File: config.mk
export PLATFORM = asap7
export DESIGN_NAME = cfg_router
export DESIGN_NICKNAME = d
export VERILOG_FILES = /design/src/rtl/cfg_router_pkg.sv /design/src/rtl/cfg_router_addr_dec.sv /design/src/rtl/cfg_router.sv
export SDC_FILE = /design/constraint.sdc
export NUM_CORES = 1
export LEC_CHECK = 0
export ABC_AREA = 1
export ABC_CLOCK_PERIOD_IN_PS = 420
export CORE_UTILIZATION = 30
export CORNER = TC
export DETAILED_ROUTE_END_ITERATION = 10
export DONT_BUFFER_PORTS = 1
export GPL_ROUTABILITY_DRIVEN = 0
export PLACE_DENSITY = 0.44
export SLEW_MARGIN = 20
export SYNTH_ARGS = -nofsm -noshare
export SYNTH_HDL_FRONTEND = slang
export SYNTH_SLANG_ARGS = --single-unit
File: constraint.sdc
# times in ps, capacitances in fF
create_clock -name clk -period 420 [get_ports clk]
set_input_delay 42 -clock clk [delete_from_list [all_inputs] [get_ports clk]]
set_output_delay 42 -clock clk [all_outputs]
set_load 5 [all_outputs]
File: src/rtl/cfg_router_pkg.sv
// Shared definitions for the config router: FSM states, STATUS offset and error response patterns.
package cfg_router_pkg;

  typedef enum logic [1:0] {
    ST_IDLE = 2'd0,
    ST_WAIT = 2'd1,
    ST_RESP = 2'd2
  } state_e;

  localparam logic [3:0]  STATUS_OFS = 4'hF;
  localparam logic [15:0] BAD_PAT    = 16'hBAD0;
  localparam logic [15:0] DEAD_PAT   = 16'hDEAD;

  function automatic logic [31:0] err_word(input logic [15:0] pat, input logic [7:0] seq);
    return {pat, 8'h00, seq};
  endfunction

endpackage

File: src/rtl/cfg_router_addr_dec.sv
// Combinational region decoder: the local config region beats any target, and the lowest target index beats higher ones.
module cfg_router_addr_dec
  import cfg_router_pkg::*;
#(
  parameter int                       NUM_TGT   = 2,
  parameter logic [31:0]              ADDR_MASK = 32'hFFFF0000,
  parameter logic [31:0]              CFG_ADDR  = 32'h00000000,
  parameter logic [32*NUM_TGT-1:0]    TGT_ADDR  = {32'h00080000, 32'h00010000}
) (
  input  logic [31:0]        adr,
  output logic               cfg_hit,
  output logic [NUM_TGT-1:0] tgt_hit,
  output logic               miss
);

  always_comb begin
    cfg_hit = ((adr & ADDR_MASK) == (CFG_ADDR & ADDR_MASK));
    tgt_hit = '0;
    // Walk downwards so the lowest matching index is the one left standing.
    for (int i = NUM_TGT - 1; i >= 0; i--) begin
      if ((adr & ADDR_MASK) == (TGT_ADDR[32*i +: 32] & ADDR_MASK)) begin
        tgt_hit    = '0;
        tgt_hit[i] = 1'b1;
      end
    end
    if (cfg_hit) begin
      tgt_hit = '0;
    end
    miss = !cfg_hit && (tgt_hit == '0);
  end

endmodule

File: src/rtl/cfg_router.sv
// Routes single wishbone-side commands to NUM_TGT target macros or a local config bank, one outstanding at a time.
//
// state   | meaning
// IDLE    | ready; a command strobe is accepted and decoded this cycle
// WAIT    | target command issued; waiting for its ack or the timeout
// RESP    | registered response (ack/data/err) presented for one cycle
module cfg_router
  import cfg_router_pkg::*;
#(
  parameter int                    NUM_TGT   = 2,
  parameter int                    NUM_CFG   = 4,
  parameter logic [32*NUM_CFG-1:0] CFG_INIT  = '0,
  parameter logic [31:0]           ADDR_MASK = 32'hFFFF0000,
  parameter logic [31:0]           CFG_ADDR  = 32'h00000000,
  parameter logic [32*NUM_TGT-1:0] TGT_ADDR  = {32'h00080000, 32'h00010000},
  parameter int                    TIMEOUT   = 255
) (
  input  logic                    clk,
  input  logic                    rst,
  input  logic                    wb_cmd_val,
  input  logic [31:0]             wb_cmd_adr,
  input  logic                    wb_cmd_we,
  input  logic [3:0]              wb_cmd_sel,
  input  logic [31:0]             wb_cmd_dat,
  output logic                    wb_rd_ack,
  output logic [31:0]             wb_rd_dat,
  output logic                    wb_err,
  output logic [31:0]             cmd_adr,
  output logic                    cmd_we,
  output logic [3:0]              cmd_sel,
  output logic [31:0]             cmd_dat,
  output logic [NUM_TGT-1:0]      tgt_cmd_val,
  input  logic [NUM_TGT-1:0]      tgt_rd_ack,
  input  logic [32*NUM_TGT-1:0]   tgt_rd_dat,
  output logic [32*NUM_CFG-1:0]   cfg_out
);

  localparam int TMR_W = $clog2(TIMEOUT + 1);
  localparam logic [TMR_W-1:0] TMO_LIM = TMR_W'(TIMEOUT);

  state_e               state_q, state_d;
  logic [7:0]           seq_q, seq_d;
  logic                 tmo_q, tmo_d;
  logic                 ovr_q, ovr_d;
  logic [TMR_W-1:0]     tmr_q, tmr_d;
  logic [NUM_TGT-1:0]   tgt_oh_q, tgt_oh_d;
  logic                 ack_q, ack_d;
  logic [31:0]          dat_q, dat_d;
  logic                 err_q, err_d;
  logic [31:0]          cfg_q [NUM_CFG];
  logic [31:0]          cfg_d [NUM_CFG];

  logic                 cfg_hit;
  logic                 dec_miss;
  logic [NUM_TGT-1:0]   tgt_hit;
  logic [3:0]           cfg_idx;
  logic [31:0]          sel_dat;

  cfg_router_addr_dec #(
    .NUM_TGT   (NUM_TGT),
    .ADDR_MASK (ADDR_MASK),
    .CFG_ADDR  (CFG_ADDR),
    .TGT_ADDR  (TGT_ADDR)
  ) u_dec (
    .adr     (wb_cmd_adr),
    .cfg_hit (cfg_hit),
    .tgt_hit (tgt_hit),
    .miss    (dec_miss)
  );

  assign cfg_idx   = wb_cmd_adr[5:2];
  assign cmd_adr   = wb_cmd_adr;
  assign cmd_we    = wb_cmd_we;
  assign cmd_sel   = wb_cmd_sel;
  assign cmd_dat   = wb_cmd_dat;
  assign wb_rd_ack = ack_q;
  assign wb_rd_dat = dat_q;
  assign wb_err    = err_q;

  always_comb begin
    sel_dat = '0;
    for (int i = 0; i < NUM_TGT; i++) begin
      if (tgt_oh_q[i]) begin
        sel_dat = sel_dat | tgt_rd_dat[32*i +: 32];
      end
    end
  end

  always_comb begin
    for (int i = 0; i < NUM_CFG; i++) begin
      cfg_out[32*i +: 32] = cfg_q[i];
    end
  end

  always_comb begin
    state_d     = state_q;
    seq_d       = seq_q;
    tmo_d       = tmo_q;
    ovr_d       = ovr_q;
    tmr_d       = tmr_q;
    tgt_oh_d    = tgt_oh_q;
    ack_d       = 1'b0;
    dat_d       = '0;
    err_d       = 1'b0;
    tgt_cmd_val = '0;
    for (int i = 0; i < NUM_CFG; i++) begin
      cfg_d[i] = cfg_q[i];
    end

    case (state_q)
      ST_IDLE: begin
        if (wb_cmd_val) begin
          seq_d = seq_q + 8'd1;
          if (cfg_hit) begin
            state_d = ST_RESP;
            ack_d   = 1'b1;
            if (wb_cmd_we) begin
              for (int i = 0; i < NUM_CFG; i++) begin
                if (cfg_idx == 4'(i)) begin
                  for (int b = 0; b < 4; b++) begin
                    if (wb_cmd_sel[b]) begin
                      cfg_d[i][8*b +: 8] = wb_cmd_dat[8*b +: 8];
                    end
                  end
                end
              end
              if (cfg_idx == STATUS_OFS) begin
                tmo_d = 1'b0;
                ovr_d = 1'b0;
              end
            end else if (cfg_idx == STATUS_OFS) begin
              // seq reported includes the STATUS read itself
              dat_d = {22'b0, ovr_q, tmo_q, seq_d};
            end else begin
              for (int i = 0; i < NUM_CFG; i++) begin
                if (cfg_idx == 4'(i)) begin
                  dat_d = cfg_q[i];
                end
              end
            end
          end else if (dec_miss) begin
            state_d = ST_RESP;
            ack_d   = 1'b1;
            err_d   = 1'b1;
            dat_d   = err_word(BAD_PAT, seq_d);
          end else begin
            tgt_cmd_val = tgt_hit;
            tgt_oh_d    = tgt_hit;
            tmr_d       = '0;
            state_d     = ST_WAIT;
          end
        end
      end
      ST_WAIT: begin
        if (wb_cmd_val) begin
          ovr_d = 1'b1;
        end
        if ((tgt_rd_ack & tgt_oh_q) != '0) begin
          state_d = ST_RESP;
          ack_d   = 1'b1;
          dat_d   = sel_dat;
        end else if (tmr_q == TMO_LIM) begin
          state_d = ST_RESP;
          ack_d   = 1'b1;
          err_d   = 1'b1;
          dat_d   = err_word(DEAD_PAT, seq_q);
          tmo_d   = 1'b1;
        end else begin
          tmr_d = tmr_q + 1'b1;
        end
      end
      ST_RESP: begin
        if (wb_cmd_val) begin
          ovr_d = 1'b1;
        end
        state_d = ST_IDLE;
      end
      default: state_d = ST_IDLE;
    endcase
  end

  always_ff @(posedge clk) begin
    if (rst) begin
      state_q  <= ST_IDLE;
      seq_q    <= '0;
      tmo_q    <= 1'b0;
      ovr_q    <= 1'b0;
      tmr_q    <= '0;
      tgt_oh_q <= '0;
      ack_q    <= 1'b0;
      dat_q    <= '0;
      err_q    <= 1'b0;
      for (int i = 0; i < NUM_CFG; i++) begin
        cfg_q[i] <= CFG_INIT[32*i +: 32];
      end
    end else begin
      state_q  <= state_d;
      seq_q    <= seq_d;
      tmo_q    <= tmo_d;
      ovr_q    <= ovr_d;
      tmr_q    <= tmr_d;
      tgt_oh_q <= tgt_oh_d;
      ack_q    <= ack_d;
      dat_q    <= dat_d;
      err_q    <= err_d;
      for (int i = 0; i < NUM_CFG; i++) begin
        cfg_q[i] <= cfg_d[i];
      end
    end
  end

endmodule

==> flow_summary.ini, run 1 <==
[sta]
slew_viol_final = 0
rsz0062_at_grt = no
final.period_utilization_pct = 80.66
tightestPinTransition_ps = 272.1
hold_viol_final = 0
finClkSkew_ps = 9.143
max_freq_mhz = 2952
finalCriticalPeriod_ps = 338.8
maxSlewHeadroom_pct = 14.96
finalSetupViolations = 0
tns_ps = 0

[worst_setup_path]
cp-end-kind = flop
critPathLaunchType = flop
path_max_fanout = 15
critPathKind = flop to flop
worstPathRequired_ps = 491
arrival_ps = 409

[cells_and_area]
antenna_cells = 0
utilization_pct = 32.13
layout_common_cells = 234 x INVx1, 194 x AOI21x1, 184 x DFFHQNx1
area_delta_synth_final_pct = 5.452
final_nets = 1386
final_layout_size_suffix_gt1_share_pct = 29.13
final_common_cell = INVx1

[placement]
hpwl_um = 3311
io_buffers = 0

[floorplan]
dieArea_um2 = 611.0
row_count = 83
die_y_um = 24.72
initial_utilization_pct = 30.47
io_pins = 371
core_um2 = 508.3
die_w_um = 24.72

[clocking]
cts_max_level = 4
clockBufferDepth = 2
cts_tree = done
cts_setup_buffers = 0
path_clk_slew_ps = 14
clock-sinks = 184
worstSkewPairLatency_ps = 85
cts_root_buffer = BUFx8
cts_buffers = 17

[synth]
ys_seq_area_share_pct = 34.65
ys_async_sr_fraction_pct = 0
ys.flop_type = DFFHQNx1
synth_cell_type_count = 34
synthTopCellsByArea = DFFHQNx1 35%, AOI21x1 15%, OA21x2 9.6%, INVx1 6.6%, BUFx2 5.3%
synth_fp_nets = 1405
synth_area_um2 = 154.9
yosysTopAreaCellShare_pct = 34.65
ys_seq_elements = 184
synth.largest_area_cell = DFFHQNx1
syn_inst = 1267
ys_warn_count = 1
synth_area_per_cell_um2 = 0.1222

[grt]
grt_usage_pct = 8.721
grt_max_degree = 78
grt_pass1_vias = 9589
overflow = 0
grt_pass1_wl_um = 6251

[power]
power_density_nw_per_um2 = 7375
ir_worst_vdd_uv = 3549
leakagePower_nw = 146.5

[detailed_routing]
vias = 10460
drt_pass1_iterations = 4
route.detailed.drc = 0
wl_um = 4415
drt-wirelength-per-cell_um = 3.096
first_iter_violations = 100
viasPerCell = 7.332
ant_nets = 0

[hold_path]
hp-class = primary input to flop

[flow_run]
cap_viol_max_count = 0

[outcome]
status = complete, no violations
==> report_power, final <==
part / switching [mW] / internal [mW] / leakage [nW] / total (mW)
sequential: 0.00401 / 0.528 / 40.4 / 0.532
combinational: 0.0604 / 0.0355 / 94.8 / 0.0960
clock: 0.230 / 0.346 / 11.2 / 0.576
total: 0.294 / 0.910 / 146 / 1.20
==> path summary, 6_finish.rpt <==
path	startpoint	endpoint	slack, ps	cells past startpoint
max	state_q[1]	wb_rd_dat[2]	81	9
min	tgt_rd_dat[36]	wb_rd_dat[4]	2	4
max reg2reg	state_q[1]	wb_rd_dat[2]	81	9
min reg2reg	seq_q[1]	seq_q[1]	67	1
==> worst max-delay path: stages (launching register included) <==
cell      delay (ps)
DFFHQNx1          74
INVx2             20
NOR2x2            36
INVx2             30
NOR2x1            25
INVx1             31
NOR2x2            53
AOI21x1           21
AOI21x1           13
BUFx2             20
==> metrics by stage <==
| stage | setup WS, ps | area, um^2 | cells | hold slack, ps | power (mW) |
|---|---|---|---|---|---|
| 5_1_grt | 58.38 | 163.3 | 1426 | 0.2510 | 1.234 |
| 4_1_cts | 76.81 | 163.2 | 1424 | 0.06676 | 1.214 |
| 3_5_place_dp | 82.01 | 149.4 | 1309 | 64.38 | 0.6243 |
| 3_3_place_gp | 85.53 | 149.4 | 1309 | 63.14 | 0.6239 |
| 6_report | 81.23 | 163.3 | 1426 | 2.101 | 1.204 |
| 2_1_floorplan | 127.5 | 154.9 | 1267 | 63.85 | 0.6549 |
==> flip-flops by register name (all words and copies together), names as in the netlist <==
| signal | flops |
|---|---|
| cfg_q | 128 |
| tmo_q | 1 |
| tmr_q | 8 |
| ovr_q | 1 |
| wb_err | 1 |
| wb_rd_ack | 1 |
| state_q | 2 |
| seq_q | 8 |
| tgt_oh_q | 2 |
| wb_rd_dat | 32 |
==> what timing repair did <==
item | CTS | global route
setup endpoints to repair | 0 | 0
hold buffers | 84 | 2
hold endpoints to repair | 167 | 2
==> routing by layer <==
metal	up-vias	track usage, %	routed length [um]
M1	4000	-	-
M5	8	2.631	192
M4	228	4.800	441
M2	5637	20.09	1892
M3	582	15.52	1885
M7	-	0	0
M6	0	0.05060	2
==> cells in the mapped netlist (3+ instances only) <==
| library cell | number |
|---|---|
| OR3x4 | 4 |
| OA21x2 | 146 |
| NOR2x2 | 26 |
| NAND2x1 | 54 |
| OAI21x1 | 39 |
| INVx1 | 234 |
| NOR2x1 | 51 |
| AO22x1 | 58 |
| NAND3x1 | 10 |
| BUFx6f | 16 |
| AOI21x1 | 194 |
| NAND2x2 | 13 |
| DFFHQNx1 | 184 |
| XOR2x2 | 9 |
| AND3x1 | 13 |
| BUFx2 | 113 |
| BUFx3 | 4 |
| AO21x1 | 26 |
| AOI221x1 | 4 |
| INVx2 | 4 |
| OR2x2 | 3 |
| NOR3x1 | 4 |
| OR3x1 | 8 |
| AND2x2 | 25 |
| AOI22x1 | 12 |
==> cells by family after synthesis <==
group	synth area share, %
AO/OA/AOI/OAI	35.46
buffers and inverters	14.36
flip-flops	34.65
AND/OR/NAND/NOR	14.60
XOR/XNOR	0.9321
==> final cells by class <==
class                   instances  area (um^2)
fillers                      2457        345.0
multi-input cells             705        78.97
flip-flops and latches        184        53.65
inverters                     243        10.94
repair buffers                 97        7.334
clock buffers                  25        6.780
well taps                     166        4.841
clock inverters                 6       0.7873
Power figures use the tool's default switching activity.
==> run 2: changes to the inputs <==
ABC_CLOCK_PERIOD_IN_PS = 300   (was 420)
PLACE_DENSITY = 0.46   (was 0.44)
clock period = 300 ps   (was 420 ps; I/O delays follow)
==> flow_summary.ini, run 2 (synthesized netlist as in run 1, its figures left out) <==
[worst_setup_path]
worstPathRequired_ps = 365
critPathLaunchType = flop
slowest_delay_ps = 65
path_max_fanout = 8
cp-end-kind = flop
critPathKind = flop to flop
crit_chain = NOR2x2 > NAND2x2 > NOR2x2 > NAND2x2 > NOR2x2 > NAND3x2 > NAND2x2 > INVx8 > OAI21x1 > AOI21x1
arrival_ps = 358
crit_slowest_cell = DFFHQNx1

[sta]
maxSlewHeadroom_pct = 20.83
final.period_utilization_pct = 97.63
tightestPinTransition_ps = 253.3
max_freq_mhz = 3414
finalSetupViolations = 0
finClkSkew_ps = 6.896
tns_ps = 0
rsz0062_at_grt = yes
hold_viol_final = 0
slew_viol_final = 0
finalCriticalPeriod_ps = 292.9

[clocking]
cts_root_buffer = BUFx8
cts_max_level = 4
clockBufferDepth = 2
path_clk_slew_ps = 14
worstSkewPairLatency_ps = 83
cts_buffers = 17
cts_tree = done
clock-sinks = 184

[detailed_routing]
route.detailed.drc = 0
ant_nets = 0
wl_um = 4469
vias = 11000
drt_pass1_iterations = 4
first_iter_violations = 103
drt-wirelength-per-cell_um = 2.913
viasPerCell = 7.173

[grt]
grt_usage_pct = 8.776
grt_pass1_wl_um = 6330
grt_pass1_vias = 9909
grt_max_degree = 143
overflow = 0

[power]
leakagePower_nw = 163.7
ir_worst_vdd_uv = 3377
power_density_nw_per_um2 = 10290

[placement]
hpwl_um = 3374
dpl.cell_count = 1330
io_buffers = 0

[cells_and_area]
final_common_cell = INVx1
antenna_cells = 0
final_layout_size_suffix_gt1_share_pct = 34.80
final_nets = 1493
area_delta_synth_final_pct = 12.09
largest-register = cfg_q
num-fill-cells = 2469
stdcell_count = 1534
largest_reg_flops = 128
layout_common_cells = 234 x INVx1, 194 x AOI21x1, 184 x DFFHQNx1

[floorplan]
die_y_um = 24.72
io_pins = 371
row_count = 83
initial_utilization_pct = 30.47
die_w_um = 24.72
dieArea_um2 = 611.0
core_um2 = 508.3

[hold_path]
hp-class = primary input to flop

[outcome]
status = complete, no violations

[flow_run]
cap_viol_max_count = 0
==> run 2: where the power goes <==
| part | switching (mW) | internal, mW |
|---|---|---|
| Sequential | 0.00521 | 0.740 |
| Clock | 0.319 | 0.560 |
| Combinational | 0.0965 | 0.0648 |
==> run 2: per-layer routing <==
| layer | vias to the layer above | global-route usage [%] | routed length (um) |
|---|---|---|---|
| M1 | 4215 | - | - |
| M2 | 5899 | 19.16 | 1812 |
| M3 | 612 | 15.93 | 1936 |
| M4 | 273 | 4.989 | 495 |
| M5 | 4 | 3.242 | 223 |
| M6 | 0 | 0.04048 | 2 |
| M7 | - | 0 | 0 |
==> run 2: area by class of cell <==
cell class	count	area (um^2)	share of cell area (%)
inverters	243	10.94	6.300
multi-input cells	705	78.98	45.50
clock inverters	4	0.3791	0.2184
well taps	166	4.841	2.789
clock buffers	28	7.859	4.528
repair buffers	204	16.93	9.752
flip-flops and latches	184	53.65	30.91
==> run 2: what timing repair did <==
action                                  in CTS  in global routing
pin swaps                                    0                 11
hold buffers                               152                  5
cloned                                       0                  0
setup buffers                                4                  9
endpoints found under the setup margin       2                 94
gates resized for setup                      1                  1
hold endpoints to repair                   174                 10
==> run 2: per-stage QoR <==
stage          area (um^2)  util [%]  hold WS (ps)  total power, mW  worst slack [ps]
6_report             173.6     34.15         3.506            1.786             7.108
5_1_grt              173.6     34.15        0.6595            1.833            -2.762
4_1_cts              171.3     33.70        -30.11            1.779             2.069
3_5_place_dp         151.6     29.83         55.15           0.8787             9.751
3_3_place_gp         151.6     29.83         56.06           0.8788             13.95
2_1_floorplan        154.9         -         51.85           0.9168             7.466
==> run 2: critical path, delay by kind of cell, from the launching register on <==
family / cells / cell delay, ps
simple gates: 7 / 161
flops: 1 / 65
compound gates: 2 / 27
buf+inv: 1 / 19
==> run 2: path summary, 6_finish.rpt <==
| path | from | slack (ps) | cells after the start | end |
|---|---|---|---|---|
| hold / removal | rst | 4 | 3 | state_q[1] |
| hold reg to reg | seq_q[0] | 76 | 1 | seq_q[0] |
| setup reg to reg | tmr_q[0] | 7 | 10 | tmr_q[1] |
| setup / recovery | tmr_q[0] | 7 | 10 | tmr_q[1] |
==> run 3: changes to the inputs <==
ABC_AREA = not set   (was 1)
==> flow_summary.ini, run 3 <==
[clocking]
cts_buffers = 17
clockBufferDepth = 2
path_clk_slew_ps = 15
cts_tree = done
clock-sinks = 184
cts_max_level = 4
cts_root_buffer = BUFx8
worstSkewPairLatency_ps = 86

[cells_and_area]
finalInstanceArea_um2 = 171.1
antenna_cells = 0
layout_common_cells = 209 x BUFx2, 194 x INVx1, 184 x DFFHQNx1
stdcell_count = 1509
area_delta_synth_final_pct = 15.31
final_nets = 1470
utilization_pct = 34.81
largest-register = cfg_q
largest_reg_flops = 128
num-fill-cells = 2337
final_common_cell = BUFx2
final_layout_size_suffix_gt1_share_pct = 42.97

[worst_setup_path]
cp-end-kind = flop
critPathLaunchType = flop
worstReg2RegStart = state_q[1]
worstPathRequired_ps = 367
path_max_fanout = 8
crit_start = state_q[1]
critPathKind = flop to flop
arrival_ps = 358

[synth]
synth_cell_type_count = 37
syn_inst = 1185
ys_seq_elements = 184
ys_top_cells_by_count = 196 x INVx1, 184 x DFFHQNx1, 179 x NAND2x1, 147 x OA211x2, 125 x BUFx2
synth.largest_area_cell = DFFHQNx1
ys_seq_area_share_pct = 36.17
ys_async_sr_fraction_pct = 0
synthTopCellsByArea = DFFHQNx1 36%, OA211x2 12%, NAND2x1 11%, BUFx2 6.1%, INVx1 5.8%
synth_xor_area_share_pct = 0.8649
synth_compound_area_share_pct = 28.17
yosysMostFrequentCell = INVx1
synth_area_per_cell_um2 = 0.1252
synth_simple_gate_area_share_pct = 18.43
synth_comb_area_leader = compound AO/OA/AOI/OAI gates
synth_area_um2 = 148.3
synth_fp_nets = 1323
yosysTopAreaCellShare_pct = 36.17
ys_warn_count = 1
yosys.area_share.adder_pct = 0
ys.flop_type = DFFHQNx1

[detailed_routing]
drt-wirelength-per-cell_um = 3.119
drt_pass1_iterations = 4
route.detailed.drc = 0
highest_layer = M6
m3_length_um = 2125
ant_nets = 0
wirelength_m2_um = 1921
first_iter_violations = 225
m4_length_um = 472
vias = 11680
wl_um = 4707
viasPerCell = 7.742

[placement]
place_area_um2 = 145.6
hpwl_um = 3358
io_buffers = 0
pre_cts_slack_ps = 4.314
dpl.cell_count = 1257

[sta]
tns_ps = 0
max_freq_mhz = 3429
finalCriticalPeriod_ps = 291.6
final.period_utilization_pct = 97.21
finalSetupViolations = 0
slew_viol_final = 0
finClkSkew_ps = 9.730
layout_setup_ws_ps = 8.379
holdWs_ps = 5.899
tightestPinTransition_ps = 138.4
maxSlewHeadroom_pct = 56.75
hold_viol_final = 0

[floorplan]
row_count = 82
die_y_um = 24.24
die_w_um = 24.24
initial_utilization_pct = 30.19
core_um2 = 491.4
io_pins = 371
dieArea_um2 = 587.4

[grt]
overflow = 0
grt_max_degree = 76
grt_pass1_vias = 10410
grt_pass1_wl_um = 6587
grt_usage_pct = 9.463

[hold_path]
hp-class = primary input to flop
worstHoldStart = tgt_rd_dat[9]

[power]
ir_worst_vdd_uv = 4006
leakagePower_nw = 172.3
total_power_mw = 1.685
power_density_nw_per_um2 = 9852

[flow_run]
cap_viol_max_count = 0

[outcome]
status = complete, no violations
## run 3: cell count changes after synthesis, moves of 29 or more
cell,change
INVx1,-38
NOR2x1,-38
NAND2x1,+125
AO22x1,-29
OA21x2,-120
AOI21x1,-159
OAI21x1,-36
OA211x2,+145
OR4x1,+33
## run 3: cell families after synthesis
logic type,count (synthesis)
DFF,184
and+or+nand+nor,299
buffers and inverters,355
AOI/OAI and AO/OA,339
xor gates and xnor gates,8
## run 3: where the power goes
group / internal (mW) / switching (mW)
combinational: 0.0502 / 0.0612
sequential: 0.735 / 0.00214
clock: 0.492 / 0.345
## run 3: area by class of cell
class	count	area, um^2	area share [%]
clock buffers	22	6.619	3.870
clock inverters	10	1.939	1.134
inverters	196	8.617	5.037
multi-input cells	646	71.84	42.00
flip-flops and latches	184	53.65	31.37
well taps	164	4.782	2.796
repair buffers	287	23.61	13.80
## run 3: repair_timing
item,in CTS,in global routing
gates resized for setup,7,7
setup buffers,6,6
pin swaps,2,5
hold buffers,205,2
endpoints found under the hold margin,182,3
setup endpoints to repair,2,24
cloned,0,2
## run 3: final timing paths
check                               endpoint  slack (ps)  cells past startpoint
worst max-delay path            cfg_q[2][21]           8                      8
worst min register to register      tmr_q[7]          59                      1
worst max register to register  cfg_q[2][21]           8                      8
worst min-delay path            wb_rd_dat[9]           6                      5
## run 3: worst max-delay path, stage by stage (launching register included)
cell      delay (ps)
DFFHQNx1          55
BUFx3             23
NAND2x2           12
OR3x2             43
OR4x1             51
BUFx6f            28
BUFx6f            22
NAND2x2            7
OA211x2           27
## run 3: per-layer routing
metal,vias to the layer above,track usage [%]
M4,251,4.054
M7,-,0
M2,6352,21.76
M1,4280,-
M6,0,0.05310
M5,12,2.861
M3,787,17.75
